This design was run with modified .lib files in place of the original ASAP7 PDK's. Gate delays, capacitances and power were changed (see the excerpt below), so these are not the results of the original ASAP7. The PDK's .lef, .gds and wire RC files are unchanged.

==> src/rtl/multicycle_ctrl_if.sv <==
// Control bundle between the multicycle sequencer and the RV32I datapath/memory port.
// master = sequencer side, slave = datapath side.
interface multicycle_ctrl_if #(
  parameter int CNT_W = 32
);
  logic [6:0]       OpCode;
  logic             Zero;
  logic             mem_ready;
  logic             pc_write;
  logic             ir_write;
  logic             iord;
  logic             mem_read;
  logic             mem_write;
  logic             mem_to_reg;
  logic             reg_write;
  logic [1:0]       alu_src_a;
  logic [1:0]       alu_src_b;
  logic [1:0]       alu_op;
  logic             pc_src;
  logic             illegal;
  logic [3:0]       state_o;
  logic [CNT_W-1:0] cycle_cnt;
  logic [CNT_W-1:0] instret_cnt;

  modport master (
    input  OpCode, Zero, mem_ready,
    output pc_write, ir_write, iord, mem_read, mem_write, mem_to_reg, reg_write,
           alu_src_a, alu_src_b, alu_op, pc_src, illegal, state_o, cycle_cnt, instret_cnt
  );

  modport slave (
    output OpCode, Zero, mem_ready,
    input  pc_write, ir_write, iord, mem_read, mem_write, mem_to_reg, reg_write,
           alu_src_a, alu_src_b, alu_op, pc_src, illegal, state_o, cycle_cnt, instret_cnt
  );
endinterface

==> src/rtl/multicycle_ctrl.sv <==
// Multicycle RV32I sequencer: fetch/decode/execute/memory/writeback FSM with trap state.
// Optional cycle/instret counters are built only when CTRL_PERF_CNT_EN is defined.
module multicycle_ctrl #(
  parameter int CNT_W = 32
) (
  input  logic               clk,
  input  logic               rst_n,
  multicycle_ctrl_if.master  bus
);

  localparam logic [6:0] OP_RTYPE  = 7'b0110011;
  localparam logic [6:0] OP_LOAD   = 7'b0000011;
  localparam logic [6:0] OP_STORE  = 7'b0100011;
  localparam logic [6:0] OP_BRANCH = 7'b1100011;

  typedef enum logic [3:0] {
    FETCH     = 4'd0,
    DECODE    = 4'd1,
    MEM_ADDR  = 4'd2,
    MEM_LOAD  = 4'd3,
    WB_LOAD   = 4'd4,
    MEM_STORE = 4'd5,
    EXEC_R    = 4'd6,
    WB_R      = 4'd7,
    BRANCH    = 4'd8,
    TRAP      = 4'd9
  } state_t;

  state_t state;
  state_t nextState;
  logic   retire;

  always_ff @(posedge clk or negedge rst_n) begin
    if (!rst_n) state <= FETCH;
    else        state <= nextState;
  end

  always_comb begin
    nextState      = state;
    bus.pc_write   = 1'b0;
    bus.ir_write   = 1'b0;
    bus.iord       = 1'b0;
    bus.mem_read   = 1'b0;
    bus.mem_write  = 1'b0;
    bus.mem_to_reg = 1'b0;
    bus.reg_write  = 1'b0;
    bus.alu_src_a  = 2'd0;
    bus.alu_src_b  = 2'd0;
    bus.alu_op     = 2'b00;
    bus.pc_src     = 1'b0;
    bus.illegal    = 1'b0;
    retire         = 1'b0;
    unique case (state)
      FETCH: begin
        bus.mem_read  = 1'b1;
        bus.alu_src_b = 2'd1;
        // Gated with rst_n so that reset presents pure FETCH defaults
        // even if the memory happens to report ready.
        if (bus.mem_ready && rst_n) begin
          bus.ir_write = 1'b1;
          bus.pc_write = 1'b1;
          nextState    = DECODE;
        end
      end
      DECODE: begin
        bus.alu_src_a = 2'd2;
        bus.alu_src_b = 2'd2;
        if (bus.OpCode == OP_RTYPE)                             nextState = EXEC_R;
        else if (bus.OpCode == OP_LOAD || bus.OpCode == OP_STORE) nextState = MEM_ADDR;
        else if (bus.OpCode == OP_BRANCH)                       nextState = BRANCH;
        else                                                    nextState = TRAP;
      end
      MEM_ADDR: begin
        bus.alu_src_a = 2'd1;
        bus.alu_src_b = 2'd2;
        nextState     = (bus.OpCode == OP_LOAD) ? MEM_LOAD : MEM_STORE;
      end
      MEM_LOAD: begin
        bus.mem_read = 1'b1;
        bus.iord     = 1'b1;
        if (bus.mem_ready) nextState = WB_LOAD;
      end
      WB_LOAD: begin
        bus.reg_write  = 1'b1;
        bus.mem_to_reg = 1'b1;
        retire         = 1'b1;
        nextState      = FETCH;
      end
      MEM_STORE: begin
        bus.mem_write = 1'b1;
        bus.iord      = 1'b1;
        if (bus.mem_ready) begin
          retire    = 1'b1;
          nextState = FETCH;
        end
      end
      EXEC_R: begin
        bus.alu_src_a = 2'd1;
        bus.alu_op    = 2'b10;
        nextState     = WB_R;
      end
      WB_R: begin
        bus.reg_write = 1'b1;
        retire        = 1'b1;
        nextState     = FETCH;
      end
      BRANCH: begin
        bus.alu_src_a = 2'd1;
        bus.alu_op    = 2'b01;
        bus.pc_src    = 1'b1;
        bus.pc_write  = bus.Zero;
        retire        = 1'b1;
        nextState     = FETCH;
      end
      TRAP: begin
        // Absorbing until reset, so the trap flag stays sticky.
        bus.illegal = 1'b1;
        nextState   = TRAP;
      end
      default: nextState = TRAP;
    endcase
  end

  assign bus.state_o = state;

`ifdef CTRL_PERF_CNT_EN
  logic [CNT_W-1:0] cycleCnt;
  logic [CNT_W-1:0] instretCnt;

  always_ff @(posedge clk or negedge rst_n) begin
    if (!rst_n) begin
      cycleCnt   <= '0;
      instretCnt <= '0;
    end else begin
      cycleCnt <= cycleCnt + 1'b1;
      if (retire) instretCnt <= instretCnt + 1'b1;
    end
  end

  assign bus.cycle_cnt   = cycleCnt;
  assign bus.instret_cnt = instretCnt;
`else
  logic unusedRetire;
  assign unusedRetire    = retire;
  assign bus.cycle_cnt   = {CNT_W{1'b0}};
  assign bus.instret_cnt = {CNT_W{1'b0}};
`endif

endmodule
==> src/flat_wrapper.sv <==
// flat-port wrapper written by rule: the top's interface ports become plain ports
module multicycle_ctrl_flat 
#(
  parameter int CNT_W = 32
)
  (clk, rst_n, bus_OpCode, bus_Zero, bus_mem_ready, bus_pc_write, bus_ir_write, bus_iord, bus_mem_read, bus_mem_write, bus_mem_to_reg, bus_reg_write, bus_alu_src_a, bus_alu_src_b, bus_alu_op, bus_pc_src, bus_illegal, bus_state_o, bus_cycle_cnt, bus_instret_cnt);
  multicycle_ctrl_if #(.CNT_W(CNT_W)) bus_i ();
  input  logic clk;
  input  logic rst_n;
  input wire logic [$bits(bus_i.OpCode)-1:0] bus_OpCode;
  input wire logic [$bits(bus_i.Zero)-1:0] bus_Zero;
  input wire logic [$bits(bus_i.mem_ready)-1:0] bus_mem_ready;
  output wire logic [$bits(bus_i.pc_write)-1:0] bus_pc_write;
  output wire logic [$bits(bus_i.ir_write)-1:0] bus_ir_write;
  output wire logic [$bits(bus_i.iord)-1:0] bus_iord;
  output wire logic [$bits(bus_i.mem_read)-1:0] bus_mem_read;
  output wire logic [$bits(bus_i.mem_write)-1:0] bus_mem_write;
  output wire logic [$bits(bus_i.mem_to_reg)-1:0] bus_mem_to_reg;
  output wire logic [$bits(bus_i.reg_write)-1:0] bus_reg_write;
  output wire logic [$bits(bus_i.alu_src_a)-1:0] bus_alu_src_a;
  output wire logic [$bits(bus_i.alu_src_b)-1:0] bus_alu_src_b;
  output wire logic [$bits(bus_i.alu_op)-1:0] bus_alu_op;
  output wire logic [$bits(bus_i.pc_src)-1:0] bus_pc_src;
  output wire logic [$bits(bus_i.illegal)-1:0] bus_illegal;
  output wire logic [$bits(bus_i.state_o)-1:0] bus_state_o;
  output wire logic [$bits(bus_i.cycle_cnt)-1:0] bus_cycle_cnt;
  output wire logic [$bits(bus_i.instret_cnt)-1:0] bus_instret_cnt;
  assign bus_i.OpCode = bus_OpCode;
  assign bus_i.Zero = bus_Zero;
  assign bus_i.mem_ready = bus_mem_ready;
  assign bus_pc_write = bus_i.pc_write;
  assign bus_ir_write = bus_i.ir_write;
  assign bus_iord = bus_i.iord;
  assign bus_mem_read = bus_i.mem_read;
  assign bus_mem_write = bus_i.mem_write;
  assign bus_mem_to_reg = bus_i.mem_to_reg;
  assign bus_reg_write = bus_i.reg_write;
  assign bus_alu_src_a = bus_i.alu_src_a;
  assign bus_alu_src_b = bus_i.alu_src_b;
  assign bus_alu_op = bus_i.alu_op;
  assign bus_pc_src = bus_i.pc_src;
  assign bus_illegal = bus_i.illegal;
  assign bus_state_o = bus_i.state_o;
  assign bus_cycle_cnt = bus_i.cycle_cnt;
  assign bus_instret_cnt = bus_i.instret_cnt;
  multicycle_ctrl #(.CNT_W(CNT_W)) u_core (.clk(clk), .rst_n(rst_n), .bus(bus_i));
endmodule
==> config.mk <==
export PLATFORM = asap7
export DESIGN_NAME = multicycle_ctrl_flat
export DESIGN_NICKNAME = d
export VERILOG_FILES = /design/src/rtl/multicycle_ctrl_if.sv /design/src/rtl/multicycle_ctrl.sv /design/src/flat_wrapper.sv
export SDC_FILE = /design/constraint.sdc
export NUM_CORES = 1
export LEC_CHECK = 0
export BUFFER_PORTS_ARGS = -buffer_cell BUFx2_ASAP7_75t_R
export CAP_MARGIN = 10
export CORE_MARGIN = 1
export CORE_UTILIZATION = 34
export CORNER = TC
export CTS_BUF_LIST = BUFx16f_ASAP7_75t_R
export DETAILED_ROUTE_END_ITERATION = 12
export PLACE_DENSITY = 0.77
export SLEW_MARGIN = 20
export SYNTH_ARGS = -nofsm -noshare
export SYNTH_HDL_FRONTEND = slang
export SYNTH_SLANG_ARGS = --single-unit
export TC_NLDM_LIB_FILES = /design/modified/asap7sc7p5t_AO_RVT_TT_nldm_211120.lib /design/modified/asap7sc7p5t_INVBUF_RVT_TT_nldm_220122.lib /design/modified/asap7sc7p5t_OA_RVT_TT_nldm_211120.lib /design/modified/asap7sc7p5t_SIMPLE_RVT_TT_nldm_211120.lib /design/modified/asap7sc7p5t_SEQ_RVT_TT_nldm_220123.lib
==> constraint.sdc <==
# times in ps, capacitances in fF
create_clock -name clk -period 195 [get_ports clk]
set_input_delay 39 -clock clk [delete_from_list [all_inputs] [get_ports clk]]
set_output_delay 39 -clock clk [all_outputs]
set_load 5 [all_outputs]
==> asap7_excerpts/config.mk <==
# Excerpt of asap7/config.mk
# The design's config.mk overrides what is set with ?=.
export DONT_USE_CELLS          = *x1p*_ASAP7* *xp*_ASAP7*
export DONT_USE_CELLS          += SDF* ICG*
export IO_PLACER_H             ?= M4
export IO_PLACER_V             ?= M5
export PLACE_DENSITY ?= 0.60
export MIN_ROUTING_LAYER       ?= M2
export MIN_CLK_ROUTING_LAYER   ?= M4
export MAX_ROUTING_LAYER       ?= M7
==> asap7_excerpts/tech.lef <==
# Excerpt of asap7/lef/asap7_tech_1x_201209.lef
LAYER M2
  TYPE ROUTING ;
  DIRECTION HORIZONTAL ;
  WIDTH 0.018 ;
  PITCH 0.045 0.036 ;
END M2
LAYER M3
  TYPE ROUTING ;
  DIRECTION VERTICAL ;
  PITCH 0.036 ;
  WIDTH 0.018 ;
END M3
LAYER M4
  TYPE ROUTING ;
  DIRECTION HORIZONTAL ;
  PITCH 0.048 ;
  WIDTH 0.024 ;
END M4
LAYER M5
  TYPE ROUTING ;
  DIRECTION VERTICAL ;
  PITCH 0.048 ;
  WIDTH 0.024 ;
END M5
LAYER M6
  TYPE ROUTING ;
  DIRECTION HORIZONTAL ;
  PITCH 0.064 ;
  WIDTH 0.032 ;
END M6
LAYER M7
  TYPE ROUTING ;
  DIRECTION VERTICAL ;
  PITCH 0.064 ;
  WIDTH 0.032 ;
  TYPE ROUTING ;
  DIRECTION VERTICAL ;
END M7
# Excerpt of asap7/lef/asap7sc7p5t_28_R_1x_220121a.lef
SITE asap7sc7p5t
  CLASS CORE ;
  SIZE 0.054 BY 0.270 ;
END asap7sc7p5t
==> asap7_excerpts/setRC.tcl <==
# Excerpt of asap7/setRC.tcl
# Resistance in kohm and capacitance in fF, per um of wire. Final timing uses extracted values instead.
set_layer_rc -layer M2 -resistance 4.62311E-02 -capacitance 1.84542E-01
set_layer_rc -layer M3 -resistance 3.63251E-02 -capacitance 1.53955E-01
set_layer_rc -layer M4 -resistance 2.03083E-02 -capacitance 1.89434E-01
set_layer_rc -layer M5 -resistance 1.93005E-02 -capacitance 1.71593E-01
set_layer_rc -layer M6 -resistance 1.18619E-02 -capacitance 1.76146E-01
set_layer_rc -layer M7 -resistance 1.25311E-02 -capacitance 1.47030E-01
set_wire_rc -signal -resistance 3.23151E-02 -capacitance 1.73323E-01
set_wire_rc -clock -resistance 5.13971E-02 -capacitance 1.44549E-01
==> asap7_excerpts/modified/cells.lib <==
/* modified .lib: these are not the original PDK's values */
/* Excerpt of the modified library that the flow read. It holds, for a selection of cell families,
   the type with the most instances after synthesis. It also covers part of the worst setup path
   after synthesis. Delay tables are given for some arcs of that path, cut to the rows and columns
   near its slews and loads. The other tables are samples, cut to their first index points. All
   files have the units and conditions of the first. Everything else is left out. */
/* /design/modified/asap7sc7p5t_AO_RVT_TT_nldm_211120.lib (modified) */
library (asap7sc7p5t_AO_RVT_TT_nldm_211120) {
  delay_model : table_lookup;
  capacitive_load_unit (1,ff);
  leakage_power_unit : "1pW";
  time_unit : "1ps";
  voltage_unit : "1V";
  nom_voltage : 0.7;
  lu_table_template (delay_template_7x7_x1) {
    variable_1 : input_net_transition;
    variable_2 : total_output_net_capacitance;
  }
  cell (AO21x1_ASAP7_75t_R) {
    area : 0.08748;
    leakage_power () {
      value : 169.866;
    }
    pin (Y) {
      direction : output;
      function : "(A1 * A2) + (B)";
      timing () {
        related_pin : "A1";
        timing_sense : positive_unate;
        timing_type : combinational;
        cell_rise (delay_template_7x7_x1) {
          index_1 ("5, 10");
          index_2 ("0.72, 1.44, 2.88");
          values ( \
            "17.1651, 20.5341, 26.6561", \
            "18.3056, 21.6731, 27.7894" \
          );
        }
      }
    }
    pin (A1) {
      direction : input;
      capacitance : 0.417019;
    }
    pin (A2) {
      direction : input;
      capacitance : 0.427515;
    }
    pin (B) {
      direction : input;
      capacitance : 0.428053;
    }
  }
}
/* /design/modified/asap7sc7p5t_INVBUF_RVT_TT_nldm_220122.lib (modified) */
library (asap7sc7p5t_INVBUF_RVT_TT_nldm_211120) {
  lu_table_template (delay_template_7x7_x1) {
    variable_1 : input_net_transition;
    variable_2 : total_output_net_capacitance;
  }
  power_lut_template (power_template_7x7_x1) {
    variable_1 : input_transition_time;
    variable_2 : total_output_net_capacitance;
  }
  cell (BUFx2_ASAP7_75t_R) {
    area : 0.0729;
    leakage_power () {
      value : 218.282;
    }
    pin (Y) {
      direction : output;
      function : "A";
      timing () {
        related_pin : "A";
        timing_sense : positive_unate;
        timing_type : combinational;
        cell_rise (delay_template_7x7_x1) {
          index_1 ("10, 20");
          index_2 ("5.76, 11.52");
          values ( \
            "18.4476, 25.9275", \
            "20.4978, 27.9759" \
          );
        }
      }
      internal_power () {
        related_pin : "A";
        rise_power (power_template_7x7_x1) {
          index_1 ("5, 10");
          index_2 ("1.44, 2.88, 5.76");
          values ( \
            "0.10949, 0.114726, 0.119454", \
            "0.107193, 0.111994, 0.117349" \
          );
        }
      }
    }
    pin (A) {
      direction : input;
      capacitance : 0.438109;
    }
  }
  cell (INVx1_ASAP7_75t_R) {
    area : 0.04374;
    leakage_power () {
      value : 54.7399;
    }
    pin (Y) {
      direction : output;
      function : "!A";
      timing () {
        related_pin : "A";
        timing_sense : negative_unate;
        timing_type : combinational;
        cell_rise (delay_template_7x7_x1) {
          index_1 ("5, 10");
          index_2 ("0.72, 1.44");
          values ( \
            "7.25251, 10.3333", \
            "9.13433, 12.1967" \
          );
        }
      }
    }
    pin (A) {
      direction : input;
      capacitance : 0.545537;
    }
  }
}
/* /design/modified/asap7sc7p5t_OA_RVT_TT_nldm_211120.lib (modified) */
library (asap7sc7p5t_OA_RVT_TT_nldm_211120) {
  lu_table_template (delay_template_7x7_x1) {
    variable_1 : input_net_transition;
    variable_2 : total_output_net_capacitance;
  }
  cell (OAI21x1_ASAP7_75t_R) {
    area : 0.11664;
    leakage_power () {
      value : 189.115;
    }
    pin (Y) {
      direction : output;
      function : "(!A1 * !A2) + (!B)";
      timing () {
        related_pin : "A1";
        timing_sense : negative_unate;
        timing_type : combinational;
        cell_rise (delay_template_7x7_x1) {
          index_1 ("5, 10");
          index_2 ("0.72, 1.44");
          values ( \
            "6.92217, 8.83154", \
            "7.93856, 9.86709" \
          );
        }
      }
    }
    pin (A1) {
      direction : input;
      capacitance : 1.0679;
    }
    pin (A2) {
      direction : input;
      capacitance : 0.914397;
    }
    pin (B) {
      direction : input;
      capacitance : 1.20066;
    }
  }
}
/* /design/modified/asap7sc7p5t_SIMPLE_RVT_TT_nldm_211120.lib (modified) */
library (asap7sc7p5t_SIMPLE_RVT_TT_nldm_211120) {
  lu_table_template (delay_template_7x7_x1) {
    variable_1 : input_net_transition;
    variable_2 : total_output_net_capacitance;
  }
  power_lut_template (power_template_7x7_x1) {
    variable_1 : input_transition_time;
    variable_2 : total_output_net_capacitance;
  }
  cell (AND2x2_ASAP7_75t_R) {
    area : 0.08748;
    pin (Y) {
      direction : output;
      function : "(A * B)";
      timing () {
        related_pin : "B";
        timing_sense : positive_unate;
        timing_type : combinational;
        cell_rise (delay_template_7x7_x1) {
          index_1 ("10, 20, 40");
          index_2 ("5.76, 11.52");
          values ( \
            "26.5894, 36.7082", \
            "29.2039, 39.3105", \
            "33.7235, 43.794" \
          );
        }
      }
    }
    pin (A) {
      direction : input;
      capacitance : 0.531659;
    }
    pin (B) {
      direction : input;
      capacitance : 0.578954;
    }
  }
  cell (AND3x1_ASAP7_75t_R) {
    area : 0.08748;
    leakage_power () {
      value : 153.155;
    }
    pin (Y) {
      direction : output;
      function : "(A * B * C)";
      timing () {
        related_pin : "A";
        timing_sense : positive_unate;
        timing_type : combinational;
        cell_rise (delay_template_7x7_x1) {
          index_1 ("20, 40");
          index_2 ("1.44, 2.88, 5.76");
          values ( \
            "25.6148, 31.1681, 41.3305", \
            "29.9016, 35.5252, 45.7056" \
          );
        }
      }
      timing () {
        related_pin : "C";
        timing_sense : positive_unate;
        timing_type : combinational;
        cell_rise (delay_template_7x7_x1) {
          index_1 ("10, 20, 40, 80");
          index_2 ("2.88, 5.76, 11.52");
          values ( \
            "29.6595, 39.8198, 59.4868", \
            "31.1439, 41.2987, 60.961", \
            "33.8015, 44.0055, 63.6898", \
            "37.7974, 48.2094, 67.9592" \
          );
        }
      }
      internal_power () {
        related_pin : "C";
        rise_power (power_template_7x7_x1) {
          index_1 ("5, 10, 20");
          index_2 ("0.72, 1.44");
          values ( \
            "0.0548054, 0.0571961", \
            "0.0530032, 0.0552843", \
            "0.0503462, 0.0524159" \
          );
        }
      }
    }
    pin (A) {
      direction : input;
      capacitance : 0.648731;
    }
    pin (B) {
      direction : input;
      capacitance : 0.608317;
    }
    pin (C) {
      direction : input;
      capacitance : 0.607519;
    }
  }
  cell (MAJx2_ASAP7_75t_R) {
    area : 0.13122;
    leakage_power () {
      value : 239.902;
    }
    pin (Y) {
      direction : output;
      function : "(A * B) + (A * C) + (B * C)";
      timing () {
        related_pin : "A";
        timing_sense : positive_unate;
        timing_type : combinational;
        cell_rise (delay_template_7x7_x1) {
          index_1 ("5, 10");
          index_2 ("1.44, 2.88");
          values ( \
            "21.1523, 24.9057", \
            "22.5922, 26.3381" \
          );
        }
      }
    }
    pin (A) {
      direction : input;
      capacitance : 0.472118;
    }
    pin (B) {
      direction : input;
      capacitance : 0.890891;
    }
    pin (C) {
      direction : input;
      capacitance : 0.757618;
    }
  }
  cell (NAND2x1_ASAP7_75t_R) {
    area : 0.08748;
    leakage_power () {
      value : 154.188;
    }
    pin (Y) {
      direction : output;
      function : "(!A) + (!B)";
      timing () {
        related_pin : "A";
        timing_sense : negative_unate;
        timing_type : combinational;
        cell_rise (delay_template_7x7_x1) {
          index_1 ("5, 10");
          index_2 ("0.72, 1.44");
          values ( \
            "10.7922, 13.875", \
            "12.5762, 15.7602" \
          );
        }
      }
    }
    pin (A) {
      direction : input;
      capacitance : 0.930772;
    }
    pin (B) {
      direction : input;
      capacitance : 0.930911;
    }
  }
  cell (NOR2x1_ASAP7_75t_R) {
    area : 0.08748;
    leakage_power () {
      value : 106.682;
    }
    pin (Y) {
      direction : output;
      function : "(!A * !B)";
      timing () {
        related_pin : "A";
        timing_sense : negative_unate;
        timing_type : combinational;
        cell_rise (delay_template_7x7_x1) {
          index_1 ("5, 10");
          index_2 ("0.72, 1.44");
          values ( \
            "6.7422, 8.78036", \
            "7.83449, 9.88874" \
          );
        }
      }
    }
    pin (A) {
      direction : input;
      capacitance : 1.00136;
    }
    pin (B) {
      direction : input;
      capacitance : 1.01718;
    }
  }
  cell (OR4x1_ASAP7_75t_R) {
    area : 0.10206;
    leakage_power () {
      value : 116.363;
    }
    pin (Y) {
      direction : output;
      function : "(A) + (B) + (C) + (D)";
      timing () {
        related_pin : "A";
        timing_sense : positive_unate;
        timing_type : combinational;
        cell_rise (delay_template_7x7_x1) {
          index_1 ("5, 10");
          index_2 ("0.72, 1.44, 2.88");
          values ( \
            "16.4657, 20.2059, 27.3099", \
            "18.5335, 22.256, 29.3666" \
          );
        }
      }
    }
    pin (A) {
      direction : input;
      capacitance : 0.679639;
    }
    pin (B) {
      direction : input;
      capacitance : 0.629115;
    }
    pin (C) {
      direction : input;
      capacitance : 0.624466;
    }
    pin (D) {
      direction : input;
      capacitance : 0.646644;
    }
  }
  cell (TIEHIx1_ASAP7_75t_R) {
    area : 0.04374;
    leakage_power () {
      value : 0.868065;
    }
    pin (H) {
      direction : output;
      function : "1";
    }
  }
  cell (XNOR2x2_ASAP7_75t_R) {
    area : 0.16038;
    leakage_power () {
      value : 236.537;
    }
    pin (Y) {
      direction : output;
      function : "(A * B) + (!A * !B)";
      timing () {
        related_pin : "A";
        timing_sense : positive_unate;
        timing_type : combinational;
        when : "B";
        cell_rise (delay_template_7x7_x1) {
          index_1 ("5, 10");
          index_2 ("1.44, 2.88, 5.76");
          values ( \
            "23.2379, 27.1596, 33.8944", \
            "24.4631, 28.3843, 35.1205" \
          );
        }
      }
    }
    pin (A) {
      direction : input;
      capacitance : 0.904569;
    }
    pin (B) {
      direction : input;
      capacitance : 0.874524;
    }
  }
}
/* /design/modified/asap7sc7p5t_SEQ_RVT_TT_nldm_220123.lib (modified) */
library (asap7sc7p5t_SEQ_RVT_TT_nldm_220123) {
  lu_table_template (delay_template_7x7) {
    variable_1 : input_net_transition;
    variable_2 : total_output_net_capacitance;
  }
  power_lut_template (passive_power_template_7x1) {
    variable_1 : input_transition_time;
  }
  cell (DFFASRHQNx1_ASAP7_75t_R) {
    area : 0.37908;
    leakage_power () {
      value : 265.471;
    }
    pin (QN) {
      direction : output;
      function : "IQN";
      timing () {
        related_pin : "CLK";
        timing_sense : non_unate;
        timing_type : rising_edge;
        cell_rise (delay_template_7x7) {
          index_1 ("5, 10, 20");
          index_2 ("0.72, 1.44");
          values ( \
            "55.3889, 60.9904", \
            "57.2516, 62.8512", \
            "60.8754, 66.4938" \
          );
        }
      }
    }
    pin (CLK) {
      direction : input;
      capacitance : 0.523076;
      internal_power () {
        when : "(!D * !RESETN * !SETN * !QN)";
        rise_power (passive_power_template_7x1) {
          index_1 ("5, 10");
          values ( \
            "0.224292, 0.221851" \
          );
        }
      }
    }
    pin (D) {
      direction : input;
      capacitance : 0.634697;
    }
    pin (RESETN) {
      direction : input;
      capacitance : 0.835963;
    }
    pin (SETN) {
      direction : input;
      capacitance : 1.21978;
    }
    ff (IQN,IQNN) {
      clear : "!SETN";
      clocked_on : "CLK";
      next_state : "!D";
      preset : "!RESETN";
    }
  }
}
Results with the modified .lib:
# The excerpt's cells in the synthesized netlist
[synth_cell_usage] cell="BUFx2" n=72 total_area_um2=5.249
[synth_cell_usage] cell="AND3x1" n=10 total_area_um2=0.875
[synth_cell_usage] cell="INVx1" n=9 total_area_um2=0.394
[synth_cell_usage] cell="AO21x1" n=8 total_area_um2=0.700
[synth_cell_usage] cell="DFFASRHQNx1" n=4 total_area_um2=1.516
[synth_cell_usage] cell="AND2x2" n=4 total_area_um2=0.350
[synth_cell_usage] cell="OAI21x1" n=3 total_area_um2=0.350
[synth_cell_usage] cell="OR4x1" n=2 total_area_um2=0.204
[synth_cell_usage] cell="XNOR2x2" n=1 total_area_um2=0.160
[synth_cell_usage] cell="MAJx2" n=1 total_area_um2=0.131
[synth_cell_usage] cell="NAND2x1" n=1 total_area_um2=0.087
[synth_cell_usage] cell="NOR2x1" n=1 total_area_um2=0.087
[synth_cell_usage] cell="TIEHIx1" n=1 total_area_um2=0.044
[synth_cell_usage] cell="other types (12)" n=19 total_area_um2=1.939
[synth_cell_usage] cell="all cells" n=136 total_area_um2=12.087

# Cell delays on the worst setup path before layout
# No wires, ideal clock.
[synth_launch] kind="register -> output" launch_clock_arrival_ps=0.0
[synth_path_arcs] cell="DFFASRHQNx1" pins="CLK -> QN" edge_in_out="rise -> rise" input_slew_ps=0.0 load_fF=0.44 cell_delay_ps=51.3 t_out_ps=51.3
[synth_path_arcs] cell="BUFx2" pins="A -> Y" edge_in_out="rise -> rise" input_slew_ps=17.6 load_fF=6.80 cell_delay_ps=21.4 t_out_ps=72.7
[synth_path_arcs] cell="AND3x1" pins="A -> Y" edge_in_out="rise -> rise" input_slew_ps=21.7 load_fF=2.71 cell_delay_ps=30.9 t_out_ps=103.6
[synth_path_arcs] cell="AND2x2" pins="B -> Y" edge_in_out="rise -> rise" input_slew_ps=25.3 load_fF=7.50 cell_delay_ps=33.5 t_out_ps=137.0
[synth_path_arcs] cell="AND3x1" pins="C -> Y" edge_in_out="rise -> rise" input_slew_ps=32.4 load_fF=5.00 cell_delay_ps=40.3 t_out_ps=177.3
[synth_path_end] arrival_ps=177.3 required_time_ps=156.0 setup_slack_ps=-21.3

Results with the modified .lib:
==> impl_metrics.py <==
metrics = {
    "final_layout": {
        "fillers": 198,
        "final_cell_mix": "TIELOx1, BUFx3, BUFx2",
        "final_common_cell": "TIELOx1",
        "final_layout_size_suffix_gt1_share_pct": 43.3,
        "fin_cells": 236,
        "largest_register_ffs": 4,
        "area_delta_synth_final_pct": 54.6,
        "nNetsFinal": 207,
        "antennaDiodeCount": 0,
    },
    "worst_setup_path": {
        "cp_slowest_cell": "DFFASRHQNx1",
        "path_common_cell": "BUFx3",
        "cp_max_fo": 4,
        "end_kind": "output port",
        "start_kind": "flip-flop",
        "path_cells": "BUFx3 > AND3x4 > AND2x4 > AO21x1 > BUFx3",
        "critPathRequiredTime_ps": 156,
        "cpPeakStageDelay_ps": 61,
        "crit_type": "reg2out",
        "rrSetupSlack_ps": -15,
        "arrival_ps": 175,
    },
    "global_route": {
        "overflow": 0,
        "grt_start_max_net_pins": 9,
        "grt_pass1_wl_um": 453,
        "grt_usage_pct": 5.74,
        "first_global_vias": 1089,
    },
    "placed_design": {
        "pre_cts_slack_ps": -9.91,
        "gp_congestion": 0.500,
        "portBuffers": 29,
        "post-dp-hpwl_um": 249,
        "dp.cells": 217,
    },
    "floorplan": {
        "die_h_um": 7.96,
        "die_w_um": 7.96,
        "rows": 21,
        "start_util_pct": 36.2,
        "fp.coreArea_um2": 33.4,
        "ioPinCount": 94,
        "dieArea_um2": 63.4,
    },
    "yosys": {
        "syn_area_um2": 12.1,
        "seq_area_frac_synth_pct": 12.5,
        "avgSynthCellArea_um2": 0.0889,
        "synth_cells": 136,
        "ys_ff_latch": 4,
        "synthDistinctLibCells": 25,
        "yosysWarnings": 1,
    },
    "routing": {
        "wl_um": 302,
        "drc": 0,
        "first_iter_violations": 11,
        "wl_per_cell_um": 1.28,
        "avgViaCountPerCell": 4.61,
        "drtPass1Iterations": 2,
        "ant_nets": 0,
        "num_vias": 1087,
    },
    "clock_network": {
        "numClockSinks": 4,
        "tritoncts": "built",
        "htree_levels": 1,
        "root_buffer": "BUFx16f",
        "cts_hold_buf": 0,
        "cts_buffers": 3,
        "insertion_delay_ps": 21,
        "cts_buffer_depth": 2,
        "clk_transition_reported_paths_ps": 4,
    },
    "status": {
        "violations": "setup timing",
        "status": "complete, but fails checks",
    },
    "sta": {
        "setup_slack_ps": -18.8,
        "finalHoldViolCount": 0,
        "slew_viol_final": 0,
        "relSlewSlack_pct": 89.7,
        "skew_ps": 0.387,
        "max_freq_ghz": 4.68,
        "tightest_slew_ps": 33.1,
        "period_needed_ps": 214,
        "setup_viol": 18,
        "rsz0062_at_grt": "true",
        "period_share_pct": 110,
    },
    "power": {
        "irDropWorstVdd_uv": 21800,
        "p_leak_nw": 27.7,
        "p_per_area_nw_per_um2": 31300,
    },
    "hold_path": {
        "hp-class": "in2async",
    },
    "run": {
        "drv_cap": 0,
    },
}
final timing paths:
check | from | endpoint | cells after the start
setup / recovery | u_core.bus.state_o[2]$_DFFE_PN0P_ | bus_alu_src_a[0] | 5
hold / removal | rst_n | u_core.bus.state_o[3]$_DFFE_PN0P_ | 1
setup reg to reg | u_core.bus.state_o[2]$_DFFE_PN0P_ | u_core.bus.state_o[0]$_DFFE_PN0P_ | 8
hold reg to reg | u_core.bus.state_o[3]$_DFFE_PN0P_ | u_core.bus.state_o[3]$_DFFE_PN0P_ | 4
max in group asynchronous | rst_n | u_core.bus.state_o[0]$_DFFE_PN0P_ | 1
min in group clk | bus_mem_ready | u_core.bus.state_o[0]$_DFFE_PN0P_ | 3
through the flow:
stage	TNS [ps]	cell area (um^2)	total power, W	hold slack, ps	util, %
2_1_floorplan	-2.59	15.6	0.000348	16.1	-
6_report	-223	18.7	0.000586	6.12	56.0
3_5_place_dp	-33.8	15.1	0.000407	28.8	45.3
4_1_cts	-202	17.9	0.000555	6.22	53.5
3_3_place_gp	-32.4	15.1	0.000406	28.8	45.3
5_1_grt	-311	18.7	0.000610	6.81	56.0
final cells by class:
type	instances	area (um^2)	share of cell area (%)
multi-input cells	46	4.91	26.3
inverters	11	0.773	4.13
tie cells	68	2.97	15.9
flip-flops and latches	4	1.52	8.11
repair buffers	62	6.33	33.9
well taps	42	1.22	6.55
clock buffers	3	0.962	5.15
cells in the mapped netlist:
cell type | n | area (um^2)
TIEHIx1 | 1 | 0.0437
BUFx4f | 1 | 0.117
NOR2x1 | 1 | 0.0875
TIELOx1 | 1 | 0.0437
AND3x1 | 10 | 0.875
INVx5 | 1 | 0.102
XNOR2x2 | 1 | 0.160
OR4x1 | 2 | 0.204
AND2x2 | 4 | 0.350
XOR2x2 | 1 | 0.160
OAI21x1 | 3 | 0.350
DFFASRHQNx1 | 4 | 1.52
INVx2 | 1 | 0.0583
MAJx2 | 1 | 0.131
INVx1 | 9 | 0.394
OR3x1 | 1 | 0.0875
OR2x2 | 1 | 0.0875
AND4x1 | 5 | 0.510
AO21x1 | 8 | 0.700
NAND2x1 | 1 | 0.0875
AO32x1 | 1 | 0.117
AOI21x1 | 2 | 0.233
OA21x2 | 3 | 0.306
OR5x1 | 1 | 0.117
BUFx2 | 72 | 5.25
power by group:
part | total (W) | leakage, nW | internal (W) | switching (W)
registers | 0.0000369 | 0.621 | 0.0000334 | 0.00000356
clock network | 0.0000841 | 2.46 | 0.0000669 | 0.0000173
logic | 0.000465 | 24.6 | 0.000186 | 0.000278
routing by layer:
layer / vias to the layer above / GRT usage [%] / routed length (um)
M7: - / 0 / 0
M6: 0 / 0 / 0
M5: 0 / 3.05 / 42
M4: 47 / 6.83 / 62
M3: 118 / 9.14 / 108
M2: 504 / 9.96 / 88
M1: 418 / - / -
timing repair:
action | CTS | global route
resized for setup | 31 | 8
endpoints found under the setup margin | 18 | 18
pin swaps | 14 | 9
endpoints found under the hold margin | 0 | 0
setup buffers | 13 | 4
cells by family (layout without fill, tap and decap cells):
family | after synthesis | in the layout | synth area share (%)
flops | 4 | 4 | 12.5
other cells | 2 | 68 | 0.724
xor+xnor | 2 | 2 | 2.65
fa+ha+maj | 1 | 1 | 1.09
simple gates | 26 | 26 | 19.9
buf+inv | 84 | 76 | 49.0
compound gates | 17 | 17 | 14.1
worst max-delay path, delay by kind of cell, from the launching register on:
kind            cells  cell delay, ps
compound gates      1              21
simple gates        2              38
buf+inv             2              33
flops               1              61
No activity file was read; power rests on OpenSTA's default activity.
